### config.mk
export PLATFORM = ihp-sg13g2
export DESIGN_NAME = lu_icode_sequencer
export DESIGN_NICKNAME = d
export VERILOG_FILES = /design/src/rtl/lu_icode_sequencer.sv
export SDC_FILE = /design/constraint.sdc
export NUM_CORES = 1
export LEC_CHECK = 0
export BUFFER_PORTS_ARGS = -buffer_cell sg13g2_buf_2
export CAP_MARGIN = 20
export CORE_ASPECT_RATIO = 1.4
export CORE_UTILIZATION = 45
export CTS_CLUSTER_SIZE = 7
export DETAILED_ROUTE_END_ITERATION = 8
export GPL_ROUTABILITY_DRIVEN = 0
export GPL_TIMING_DRIVEN = 1
export MAX_ROUTING_LAYER = Metal4
export PLACE_DENSITY = 0.61
export SLEW_MARGIN = 40
export SYNTH_ARGS = -nofsm -noshare
export SYNTH_HDL_FRONTEND = slang
export SYNTH_SLANG_ARGS = --single-unit
### constraint.sdc
create_clock -name clk -period 2.5 [get_ports clk]
set_input_delay 0.375 -clock clk [delete_from_list [all_inputs] [get_ports clk]]
set_output_delay 0.375 -clock clk [all_outputs]
set_load 0.02 [all_outputs]
### src/rtl/lu_icode_sequencer.sv
// On-chip instruction source for the LU processor: a 16x8 program store fetched
// sequentially from a start address and delivered over valid/ready until HALT.
module lu_icode_sequencer #(
  parameter int              AW        = 4,
  parameter int              IW        = 8,
  parameter logic [IW-1:0]   HALT_CODE = 8'hFF
) (
  input  logic          clk,
  input  logic          rst,
  input  logic          prog_we,
  input  logic [AW-1:0] prog_addr,
  input  logic [IW-1:0] prog_wdata,
  input  logic          start,
  input  logic [AW-1:0] start_addr,
  output logic [IW-1:0] icode,
  output logic          icode_valid,
  input  logic          icode_ready,
  output logic [AW-1:0] pc,
  output logic          busy,
  output logic          halted
);

  typedef enum logic [1:0] {S_IDLE, S_RUN, S_HALT} state_t;

  state_t        state, state_nx;
  logic [IW-1:0] mem [0:(1<<AW)-1];
  logic [IW-1:0] rd_data;
  logic [AW-1:0] rd_addr;
  logic          inflight;
  logic [IW-1:0] buf0, buf1;
  logic [1:0]    count;
  logic [2:0]    occ;
  logic          pop, push, issue, halt_ret, restart;

  assign icode       = buf0;
  assign icode_valid = (count != 2'd0);
  assign pop         = icode_valid & icode_ready;
  assign restart     = start && (state != S_RUN);
  assign halt_ret    = (state == S_RUN) && inflight && (rd_data == HALT_CODE);
  assign push        = (state == S_RUN) && inflight && !halt_ret;
  // Occupancy counts the read still in flight so the buffer can never overflow.
  assign occ         = {1'b0, count} + {2'b00, inflight} - {2'b00, pop};
  assign issue       = (state == S_RUN) && !halt_ret && (occ < 3'd2);

  always_ff @(posedge clk or negedge rst) begin
    if (!rst) state <= S_IDLE;
    else      state <= state_nx;
  end

  always_comb begin
    state_nx = state;
    case (state)
      S_IDLE:  if (start)    state_nx = S_RUN;
      S_RUN:   if (halt_ret) state_nx = S_HALT;
      S_HALT:  if (start)    state_nx = S_RUN;
      default:               state_nx = S_IDLE;
    endcase
  end

  always_comb begin
    busy   = (state == S_RUN) || ((state == S_HALT) && (count != 2'd0));
    halted = (state == S_HALT) && (count == 2'd0);
  end

  always_ff @(posedge clk or negedge rst) begin
    if (!rst) begin
      inflight <= 1'b0;
      pc       <= '0;
    end else if (restart) begin
      inflight <= 1'b0;
      pc       <= start_addr;
    end else if (state == S_RUN) begin
      inflight <= issue;
      if (halt_ret)   pc <= rd_addr;
      else if (issue) pc <= pc + {{(AW-1){1'b0}}, 1'b1};
    end
  end

  // Head register is cleared on reset/flush so icode reads 0 until the first push.
  always_ff @(posedge clk or negedge rst) begin
    if (!rst) begin
      count <= 2'd0;
      buf0  <= '0;
    end else if (restart) begin
      count <= 2'd0;
      buf0  <= '0;
    end else if (push && pop) begin
      if (count == 2'd1) buf0 <= rd_data;
      else               buf0 <= buf1;
    end else if (push) begin
      if (count == 2'd0) buf0 <= rd_data;
      count <= count + 2'd1;
    end else if (pop) begin
      if (count == 2'd2) buf0 <= buf1;
      count <= count - 2'd1;
    end
  end

  always_ff @(posedge clk) begin
    if (!restart && push && ((pop && count == 2'd2) || (!pop && count == 2'd1)))
      buf1 <= rd_data;
  end

  always_ff @(posedge clk) begin
    if (prog_we && state != S_RUN) mem[prog_addr] <= prog_wdata;
    if (issue) begin
      rd_data <= mem[pc];
      rd_addr <= pc;
    end
  end

endmodule

==> impl_metrics.ini, run 1 <==
[run_status]
status = complete, but fails checks
violations = max-fanout violations

[worst_setup_path]
reg2reg_depth = 5
path_cells = nand2b_2 -> buf_1 -> nand4_1 -> nor2_1 -> mux2_1
critical-path-top-delay-family = simple AND/OR/NAND/NOR gates
worstReg2RegEnd = mem[7][7]$_DFFE_PP_
r2r_slack_ns = 0.84
arrival_ns = 1.91
crit_slowest_cell = nor2_1
end_kind = flop
slowest_delay_ns = 0.54
cp_data_required_time_ns = 2.75
crit_type = reg -> reg
worst_r2r_startpoint = state[1]$_DFFE_PN0P_
path_max_fanout = 8
worstSetupStartpoint = state[1]$_DFFE_PN0P_
crit_buf_inv = 1
worstSetupStartpointType = flop

[logic_synthesis]
synthFlopType = dfrbpq_1
syn_avg_cell_area_um2 = 24.8
seq_area_frac_synth = 0.552
synth_area_um2 = 14600
ys_seq_elements = 165
yosysWarnings = 1
syn_inst = 590
synth.distinct_cells = 34

[clock_tree]
cts_setup_buffers = 0
clockBufferDepth = 3
clk_latency_ns = 0.37
postCtsHoldBufs = 0
cts_tree = built
cts_buffers = 49
ctsResizeCount = 0
clock-root-buffer = buf_8
h-tree-depth = 5
clk_pin_slew_worst_paths_ns = 0.03
cts.sink_count = 165

[drt]
ant_nets = 0
drc = 0
drt-total-wl_um = 24300
dr.pass1.iters = 4
vias = 4893
drt_iter0_markers = 199
vias_per_cell = 6.02
wl_per_cell_um = 29.9

[timing]
setup_viol = 0
drv_slew = 0
fin_skew_ns = 0.00430
slew_headroom = 0.764
drv_fanout = 1
holdWs_ns = 0.170
finalHoldViolations = 0
max_freq_ghz = 0.601
rsz0062_at_grt = false
post-route-period-util = 0.666
setup_tns_ns = 0
worstMarginPinSlew_ns = 0.592
period_minus_slack_ns = 1.66

[hold_path]
hold_start = start_addr[0]
worst_hold_path.endpoint = pc[0]$_DFFE_PN0P_
hp-class = in -> reg
holdPathStages = 3

[placed_design]
dpl-instance-area_um2 = 15500
hpwlAfterDp_um = 17800
port_buffers = 35

[floorplan]
io_pins = 36
core_area_um2 = 32200
die_h_um = 248
start_util = 0.454
rows = 56
taps = 0
dieArea_um2 = 46600
die_w_um = 187

[power]
p_leak_nw = 1060
powerDensity_nw_per_um2 = 539
total_power_mw = 9.20
ir_drop_mv = 8.30

[final_layout]
antenna_cells = 0
nNetsFinal = 831
postLayoutCellArea_um2 = 17100
syn_to_final_growth_pct = 16.6
drive_above_1_share = 0.116

[grt]
grt_first_pass_wirelength_um = 38700
grt_overflow = 0
grt_usage = 0.101
grt_pass1_vias = 5450
grt_max_degree = 17
antenna_found_initial = 0

[job]
maxCapViolCount = 0
==> synthesized netlist by cell type, types with 3 or more instances <==
cell type	count	area, um2
nand3b_1	5	63.5
dfrbpq_1	165	8080
buf_4	22	319
nand2b_1	27	245
nand2_1	27	196
buf_1	20	145
a221oi_1	3	43.5
mux4_1	33	1260
nand3_1	3	27.2
buf_2	10	90.7
o21ai_1	15	136
mux2_1	159	2880
and2_1	4	36.3
inv_1	3	16.3
nor3_2	4	65.3
nor2_1	25	181
nand4_1	4	43.5
a21oi_1	31	281
buf_8	11	259
==> cells in the final DEF (no fill, tap or decap), drive strengths merged <==
| master | n |
|---|---|
| dfrbpq | 165 |
| mux2 | 159 |
| tiehi | 148 |
| buf | 135 |
| mux4 | 33 |
| a21oi | 32 |
| nand2b | 28 |
| nand2 | 27 |
| nor2 | 25 |
| o21ai | 15 |
| inv | 8 |
| nand3b | 5 |
| nor3 | 5 |
| nand4 | 4 |
| and2 | 4 |
| nand3 | 3 |
| a221oi | 3 |
| or3 | 3 |
| and3 | 2 |
| a21o | 2 |
| or2 | 2 |
| and4 | 2 |
| nor2b | 1 |
| nor4 | 1 |
| a22oi | 1 |
==> report_power, final <==
part | internal, mW | total, mW | switching [mW]
combinational | 1.13 | 1.88 | 0.749
clock | 1.90 | 2.77 | 0.869
sequential | 4.29 | 4.54 | 0.250
total | 7.33 | 9.20 | 1.87
==> stage by stage <==
stage | std cells | util | setup WS [ns]
final | 813 | 0.530 | 0.836
after global routing | 813 | 0.530 | 0.659
after CTS | 813 | 0.530 | 0.788
after detailed placement | 759 | 0.482 | 0.799
after global placement | 759 | 0.482 | 0.843
after floorplan | 737 | - | 1.32
==> final cells by class <==
class | instances | area, um2
tie cells | 148 | 1070
fillers | 1690 | 15100
inverters | 3 | 16.3
clock inverters | 5 | 27.2
repair buffers | 86 | 691
multi-input cells | 357 | 5670
flip-flops and latches | 165 | 8080
clock buffers | 49 | 1500
==> metal layers <==
metal   vias up  global-route usage  routed length [um]
Metal5        -                   -                   0
Metal4        0            0.000481                 356
Metal3       66               0.106                9940
Metal2     2260               0.196               14000
Metal1     2567                   -                   -
==> cell families (layout without fill, tap and decap cells) <==
logic type	after synthesis	in the layout	share of synthesized area
AOI/OAI and AO/OA	53	53	0.0350
buffers and inverters	67	143	0.0599
DFF	165	165	0.552
muxes	192	192	0.283
other	1	148	0.000496
and+or+nand+nor	112	112	0.0694
==> worst register-to-register path, stage delays in order, from the launching register on <==
cell	delay (ns)
dfrbpq_1	0.19
nand2b_2	0.13
buf_1	0.15
nand4_1	0.26
nor2_1	0.54
mux2_1	0.28
==> worst max path at each step <==
stage,to,cells after the start
finish,mem[7][7]$_DFFE_PP_,5
global route,mem[7][7]$_DFFE_PP_,5
CTS,mem[7][7]$_DFFE_PP_,5
detailed placement,mem[7][7]$_DFFE_PP_,5
global placement,mem[7][3]$_DFFE_PP_,5
floorplan,icode[6]$_DFFE_PN0P_,7
==> state kept, by name, indices dropped and copies added (netlist names) <==
| signal | count |
|---|---|
| mem | 128 |
| buf1 | 8 |
| icode | 8 |
| rd_data | 8 |
| pc | 4 |
| rd_addr | 4 |
| count | 2 |
| state | 2 |
| inflight | 1 |
Note: power is estimated with default switching activity, not from simulation.
==> run 2: changes to the inputs <==
--- a/config.mk
+++ b/config.mk
@@ -5,6 +5,7 @@
 export SDC_FILE = /design/constraint.sdc
 export NUM_CORES = 1
 export LEC_CHECK = 0
+export ABC_AREA = 1
 export BUFFER_PORTS_ARGS = -buffer_cell sg13g2_buf_2
 export CAP_MARGIN = 20
 export CORE_ASPECT_RATIO = 1.4
==> constraint.sdc (replaced) <==
create_clock -name clk -period 1.6 [get_ports clk]
set_input_delay 0.24 -clock clk [delete_from_list [all_inputs] [get_ports clk]]
set_output_delay 0.24 -clock clk [all_outputs]
set_load 0.02 [all_outputs]
==> run 2 against run 1 <==
  * The run still ends with max-fanout violations unresolved
  * Critical path depth rose by 4
  * Via count rose by 37%
  * Hold slack got worse by 0.10 ns
  * Largest power group unchanged
  * Routed wire length rose by 13%
==> impl_metrics.ini, run 2 <==
[power]
ir_drop_mv = 16.7
powerDensity_nw_per_um2 = 825
total_power_mw = 14.5
p_leak_nw = 958

[drt]
wl_per_cell_um = 23.0
wirelength_metal2_um = 15000
drc = 0
ant_nets = 0
vias_per_cell = 5.62
vias = 6700
metal4_length_um = 794
drt_iter0_markers = 295
drt-total-wl_um = 27500
dr_wl_metal3_um = 11700
dr.pass1.iters = 4

[worst_setup_path]
r2r_slack_ns = 0.21
critical-path-top-delay-family = buffers and inverters
end_kind = flop
cp.depth = 9
crit_type = reg -> reg
path_cells = inv_1 -> buf_1 -> buf_1 -> nand3_1 -> nand3_1 -> nand3_1 -> nand2_1 -> nand2_1 -> o21ai_1
worst_r2r_startpoint = pc[1]$_DFFE_PN0P_
crit_top_cell = nand3_1
worstSetupStartpointType = flop
cp-endpoint = rd_data[2]$_DFFE_PP_
reg2reg_depth = 9
crit_slowest_cell = dfrbpq_1
worstSetupStartpoint = pc[1]$_DFFE_PN0P_
path_max_fanout = 8
crit_buf_inv = 3
cp_data_required_time_ns = 1.85
worstReg2RegEnd = rd_data[2]$_DFFE_PP_
slowest_delay_ns = 0.23
arrival_ns = 1.63

[final_layout]
fillers = 1791
final_common_cell = nand2_1
antenna_cells = 0
nNetsFinal = 1210
largest_reg_flops = 128
fin_cells = 1192
largest_register = mem
syn_to_final_growth_pct = 21.0
fin_util = 0.559
mostFrequentLayoutCells = nand2_1, o21ai_1, dfrbpq_1
drive_above_1_share = 0.120

[clock_tree]
clock-root-buffer = buf_8
clockBufferDepth = 3
cts_buffers = 49
clk_latency_ns = 0.38
h-tree-depth = 5
cts.sink_count = 165
cts_tree = built
clk_pin_slew_worst_paths_ns = 0.03

[placed_design]
hpwlAfterDp_um = 21300
place_inst = 1137
port_buffers = 35

[timing]
setup_viol = 0
finalHoldViolations = 0
holdWs_ns = 0.0668
slew_headroom = 0.874
worstMarginPinSlew_ns = 0.315
period_minus_slack_ns = 1.39
post-route-period-util = 0.867
rsz0062_at_grt = false
setup_tns_ns = 0
drv_fanout = 1
fin_skew_ns = 0.00940
max_freq_ghz = 0.721
drv_slew = 0

[logic_synthesis]
synth.distinct_cells = 24
ys_seq_elements = 165
yosys-top-cells-area = dfrbpq_1, nand2_1, o21ai_1
synthFlopType = dfrbpq_1
synth_top_cell_by_area = dfrbpq_1
syn_avg_cell_area_um2 = 15.9
yosysWarnings = 1
syn_inst = 915
synth_common_cells = nand2_1, dfrbpq_1, o21ai_1, nand3_1, nand2b_1
seq_area_frac_synth = 0.555
synth_area_um2 = 14600
yosysTopAreaCellShare = 0.555
synth_most_common_cell = nand2_1

[floorplan]
taps = 0
rows = 55
core_area_um2 = 31500
die_w_um = 187
die_h_um = 248
io_pins = 36
dieArea_um2 = 46400
start_util = 0.462

[grt]
grt_pass1_vias = 6710
grt_usage = 0.111
grt_first_pass_wirelength_um = 42800
grt_max_degree = 17
grt_overflow = 0
gr-usage-metal4 = 0.000281
top_usage_layer = Metal2
gr-usage-metal3 = 0.127
antenna_found_initial = 0
use_metal2 = 0.204

[run_status]
status = complete, but fails checks
violations = max-fanout violations

[hold_path]
hp-class = in -> reg

[job]
maxCapViolCount = 0
run 2: cells by family (layout without fill, tap and decap cells):
| kind of cell | after synthesis | after routing | share of synthesized area |
|---|---|---|---|
| flops | 165 | 165 | 0.555 |
| buf+inv | 89 | 219 | 0.0560 |
| compound gates | 204 | 204 | 0.128 |
| xor+xnor | 4 | 4 | 0.00399 |
| simple gates | 452 | 452 | 0.257 |
| other cells | 1 | 148 | 0.000498 |
run 2: how the worst min path moves through the flow:
stage / start / end / slack (ns) / depth (start not counted)
global placement: mem[1][4]$_DFFE_PP_ / mem[1][4]$_DFFE_PP_ / 0.27 / 2
CTS: start / state[1]$_DFFE_PN0P_ / 0.01 / 2
floorplan: rd_addr[2]$_DFFE_PP_ / rd_addr[2]$_DFFE_PP_ / 0.27 / 2
global route: prog_wdata[7] / mem[12][7]$_DFFE_PP_ / 0.06 / 3
finish: prog_wdata[7] / mem[12][7]$_DFFE_PP_ / 0.07 / 3
detailed placement: mem[1][4]$_DFFE_PP_ / mem[1][4]$_DFFE_PP_ / 0.28 / 2
run 2: through the flow:
step | worst slack (ns) | cell area, um2
detailed placement | 0.0998 | 16100
CTS | 0.0615 | 17600
finish | 0.212 | 17600
global placement | 0.0912 | 16100
floorplan | 0.484 | 15600
global route | 0.0552 | 17600
run 2: timing repair:
action / in CTS / in global routing
resized for setup: 0 / 2
hold endpoints to repair: 0 / 1
setup endpoints to repair: 0 / 7
hold buffers: 0 / 1
setup buffers: 0 / 0
run 2: layout make-up:
class / count / area, um2 / share of cell area
Sequential cell: 165 / 8080 / 0.458
Multi-Input combinational cell: 660 / 5670 / 0.321
Clock buffer: 49 / 1500 / 0.0853
Timing Repair Buffer: 132 / 1080 / 0.0613
Tie cell: 148 / 1070 / 0.0609
Inverter: 33 / 196 / 0.0111
Clock inverter: 5 / 27.2 / 0.00154
run 2: per-layer routing:
metal,part of all wire,vias up
Metal1,-,3560
Metal2,0.55,3027
Metal3,0.42,113
Metal4,0.029,0
Metal5,0,-
run 2: power by group:
group | total (mW) | internal, mW | switching (mW)
logic | 3.16 | 1.17 | 1.99
clock network | 4.32 | 2.97 | 1.34
registers | 7.07 | 6.74 | 0.327
total | 14.5 | 10.9 | 3.66
run 2: worst min-delay path, stage by stage:
cell     delay, ns
buf_2         0.06
inv_1         0.04
o21ai_1       0.06
==> run 3: changes to the inputs <==
--- a/config.mk
+++ b/config.mk
@@ -13,7 +13,7 @@
 export CTS_CLUSTER_SIZE = 7
 export DETAILED_ROUTE_END_ITERATION = 8
 export GPL_ROUTABILITY_DRIVEN = 0
-export GPL_TIMING_DRIVEN = 1
+export GPL_TIMING_DRIVEN = 0
 export MAX_ROUTING_LAYER = Metal4
 export PLACE_DENSITY = 0.61
 export SLEW_MARGIN = 40
==> run 3 against run 2 <==
  * The run still ends with max-fanout violations unresolved
  * Routed wire length is 24% higher
  * Combinational power is 20% higher
  * Critical endpoint is now mem[0][4]$_DFFE_PP_
  * Hold slack worse by 0.038 ns
  * Count of clock-buffer cells in the layout stayed put
  * Cell count is 4.9% higher
  * Die area stayed put
  * Register-to-register slack worse by 0.11 ns
  * Sequential cell count stayed put
  * Core utilization is 2.2 points higher
  * Critical path depth is 2 higher
  * Highest routed layer unchanged
  * First-iteration DRC count is 47% higher
==> impl_metrics.ini, run 3 (synthesis results as in run 2) <==
[run_status]
status = complete, but fails checks
violations = max-fanout violations

[timing]
worstMarginPinSlew_ns = 0.314
drv_fanout = 1
finalHoldViolations = 0
post-route-period-util = 0.933
period_minus_slack_ns = 1.49
setup_viol = 0
drv_slew = 0
slew_headroom = 0.875
max_freq_ghz = 0.670
fin_skew_ns = 0.00881
holdWs_ns = 0.0292

[final_layout]
multi_input_area_um2 = 5680
drive_above_1_share = 0.156
fin_util = 0.581
mostFrequentLayoutCells = nand2_1, o21ai_1, dfrbpq_1
final_common_cell = nand2_1
seq_area_um2 = 8080
largest_register = mem
largest_reg_flops = 128
nNetsFinal = 1268
fillers = 1783
syn_to_final_growth_pct = 25.8
antenna_cells = 0

[power]
p_clk_frac = 0.287
ir_drop_mv = 58.9
p_leak_nw = 921
p_seq_frac = 0.462
p_switching_mw = 4.07
intPower_mw = 11.1
power.share.switching = 0.268
power_frac_comb = 0.250
powerDensity_nw_per_um2 = 827

[grt]
grt_overflow = 0
grt_usage = 0.137
antenna_found_initial = 0
use_metal2 = 0.259
top_usage_layer = Metal2
gr-usage-metal3 = 0.141
grt_max_degree = 17
gr-usage-metal4 = 0.00889
grt_first_pass_wirelength_um = 50500
grt_pass1_vias = 7052

[drt]
drt-total-wl_um = 34200
wl_per_cell_um = 27.3
vias = 7174
drc = 0
ant_nets = 0
vias_per_cell = 5.74
dr.pass1.iters = 4
drt_iter0_markers = 433

[clock_tree]
cts_tree = built
cts.sink_count = 165
clk_pin_slew_worst_paths_ns = 0.03
h-tree-depth = 5
clk_latency_ns = 0.38
cts_buffers = 49
postCtsHoldBufs = 0
clock-root-buffer = buf_8
clockBufferDepth = 3

[worst_setup_path]
crit_slowest_cell = dfrbpq_1
path_cells = inv_4 -> nand2_2 -> inv_2 -> nor2b_2 -> nand2b_1 -> nor2_2 -> buf_8 -> nand2_2 -> buf_4 -> buf_1 -> o21ai_1
slowest_delay_ns = 0.20
arrival_ns = 1.73
crit_top_cell = nand2_2
r2r_slack_ns = 0.11
path_max_fanout = 8
end_kind = flop
worstSetupStartpointType = flop
crit_type = reg -> reg
cp_data_required_time_ns = 1.83

[job]
maxCapViolCount = 0

[floorplan]
die_w_um = 187
taps = 0
core_area_um2 = 31500
io_pins = 36
die_h_um = 248
dieArea_um2 = 46400
start_util = 0.462
rows = 55

[hold_path]
hp-class = in -> reg

[placed_design]
port_buffers = 35
hpwlAfterDp_um = 26300
-- run 3: cell count changes in the layout (fill, tap and decap cells not counted), sizes merged --
cell | before | now
buf | 180 | 239
dlygate4sd3 | 1 | 0
-- run 3: final timing paths --
check                                     startpoint                   end  cells past startpoint
worst max register to register  state[1]$_DFFE_PN0P_   mem[0][4]$_DFFE_PP_                     11
max in group asynchronous                        rst  count[0]$_DFFE_PN0P_                      2
worst min register to register   mem[5][2]$_DFFE_PP_   mem[5][2]$_DFFE_PP_                      2
worst max-delay path            state[1]$_DFFE_PN0P_   mem[0][4]$_DFFE_PP_                     11
min in group asynchronous                        rst  icode[7]$_DFFE_PN0P_                      1
worst min-delay path                           start  state[1]$_DFFE_PN0P_                      2
-- run 3: routing by layer --
layer | routed length (um) | up-vias
Metal1 | - | 3676
Metal2 | 18700 | 3311
Metal3 | 13400 | 187
Metal4 | 2090 | 0
Metal5 | 0 | -
-- run 3: repair_timing --
action	4_1_cts	5_1_grt
setup endpoints to repair	22	122
cloned	0	0
pin swaps	1	11
setup buffers	0	45
gates resized for setup	11	21
-- run 3: power groups by stage --
stage	logic [mW]	clock network, mW	registers (mW)
2_1_floorplan	2.29	0	7.03
3_3_place_gp	3.39	0	7.04
3_5_place_dp	3.63	0	7.05
4_1_cts	3.68	4.39	7.01
5_1_grt	4.19	4.58	7.07
6_report	3.80	4.36	7.01
-- run 3: stage by stage --
stage | setup WS (ns) | std cells | instance area, um2 | total power [mW] | TNS [ns]
5_1_grt | -0.00179 | 1250 | 18300 | 15.8 | -0.00179
6_report | 0.107 | 1250 | 18300 | 15.2 | 0
4_1_cts | 0.00348 | 1205 | 17900 | 15.1 | 0
2_1_floorplan | 0.484 | 1062 | 15600 | 9.32 | 0
3_5_place_dp | -0.163 | 1151 | 16300 | 10.7 | -1.85
3_3_place_gp | 0.0675 | 1097 | 16000 | 10.4 | 0
-- run 3: layout make-up --
cell class              instances  share of cell area
tie cells                     148              0.0586
clock buffers                  49              0.0821
inverters                      33              0.0111
clock inverters                 5             0.00148
flip-flops and latches        165               0.441
multi-input cells             660               0.310
plain buffers                  56              0.0340
repair buffers                134              0.0621
-- run 3: worst max-delay path, delay by kind of cell (launching register included) --
family          cells  cell delay, ns
compound gates      1            0.12
buf+inv             5            0.49
flops               1            0.20
simple gates        5            0.53
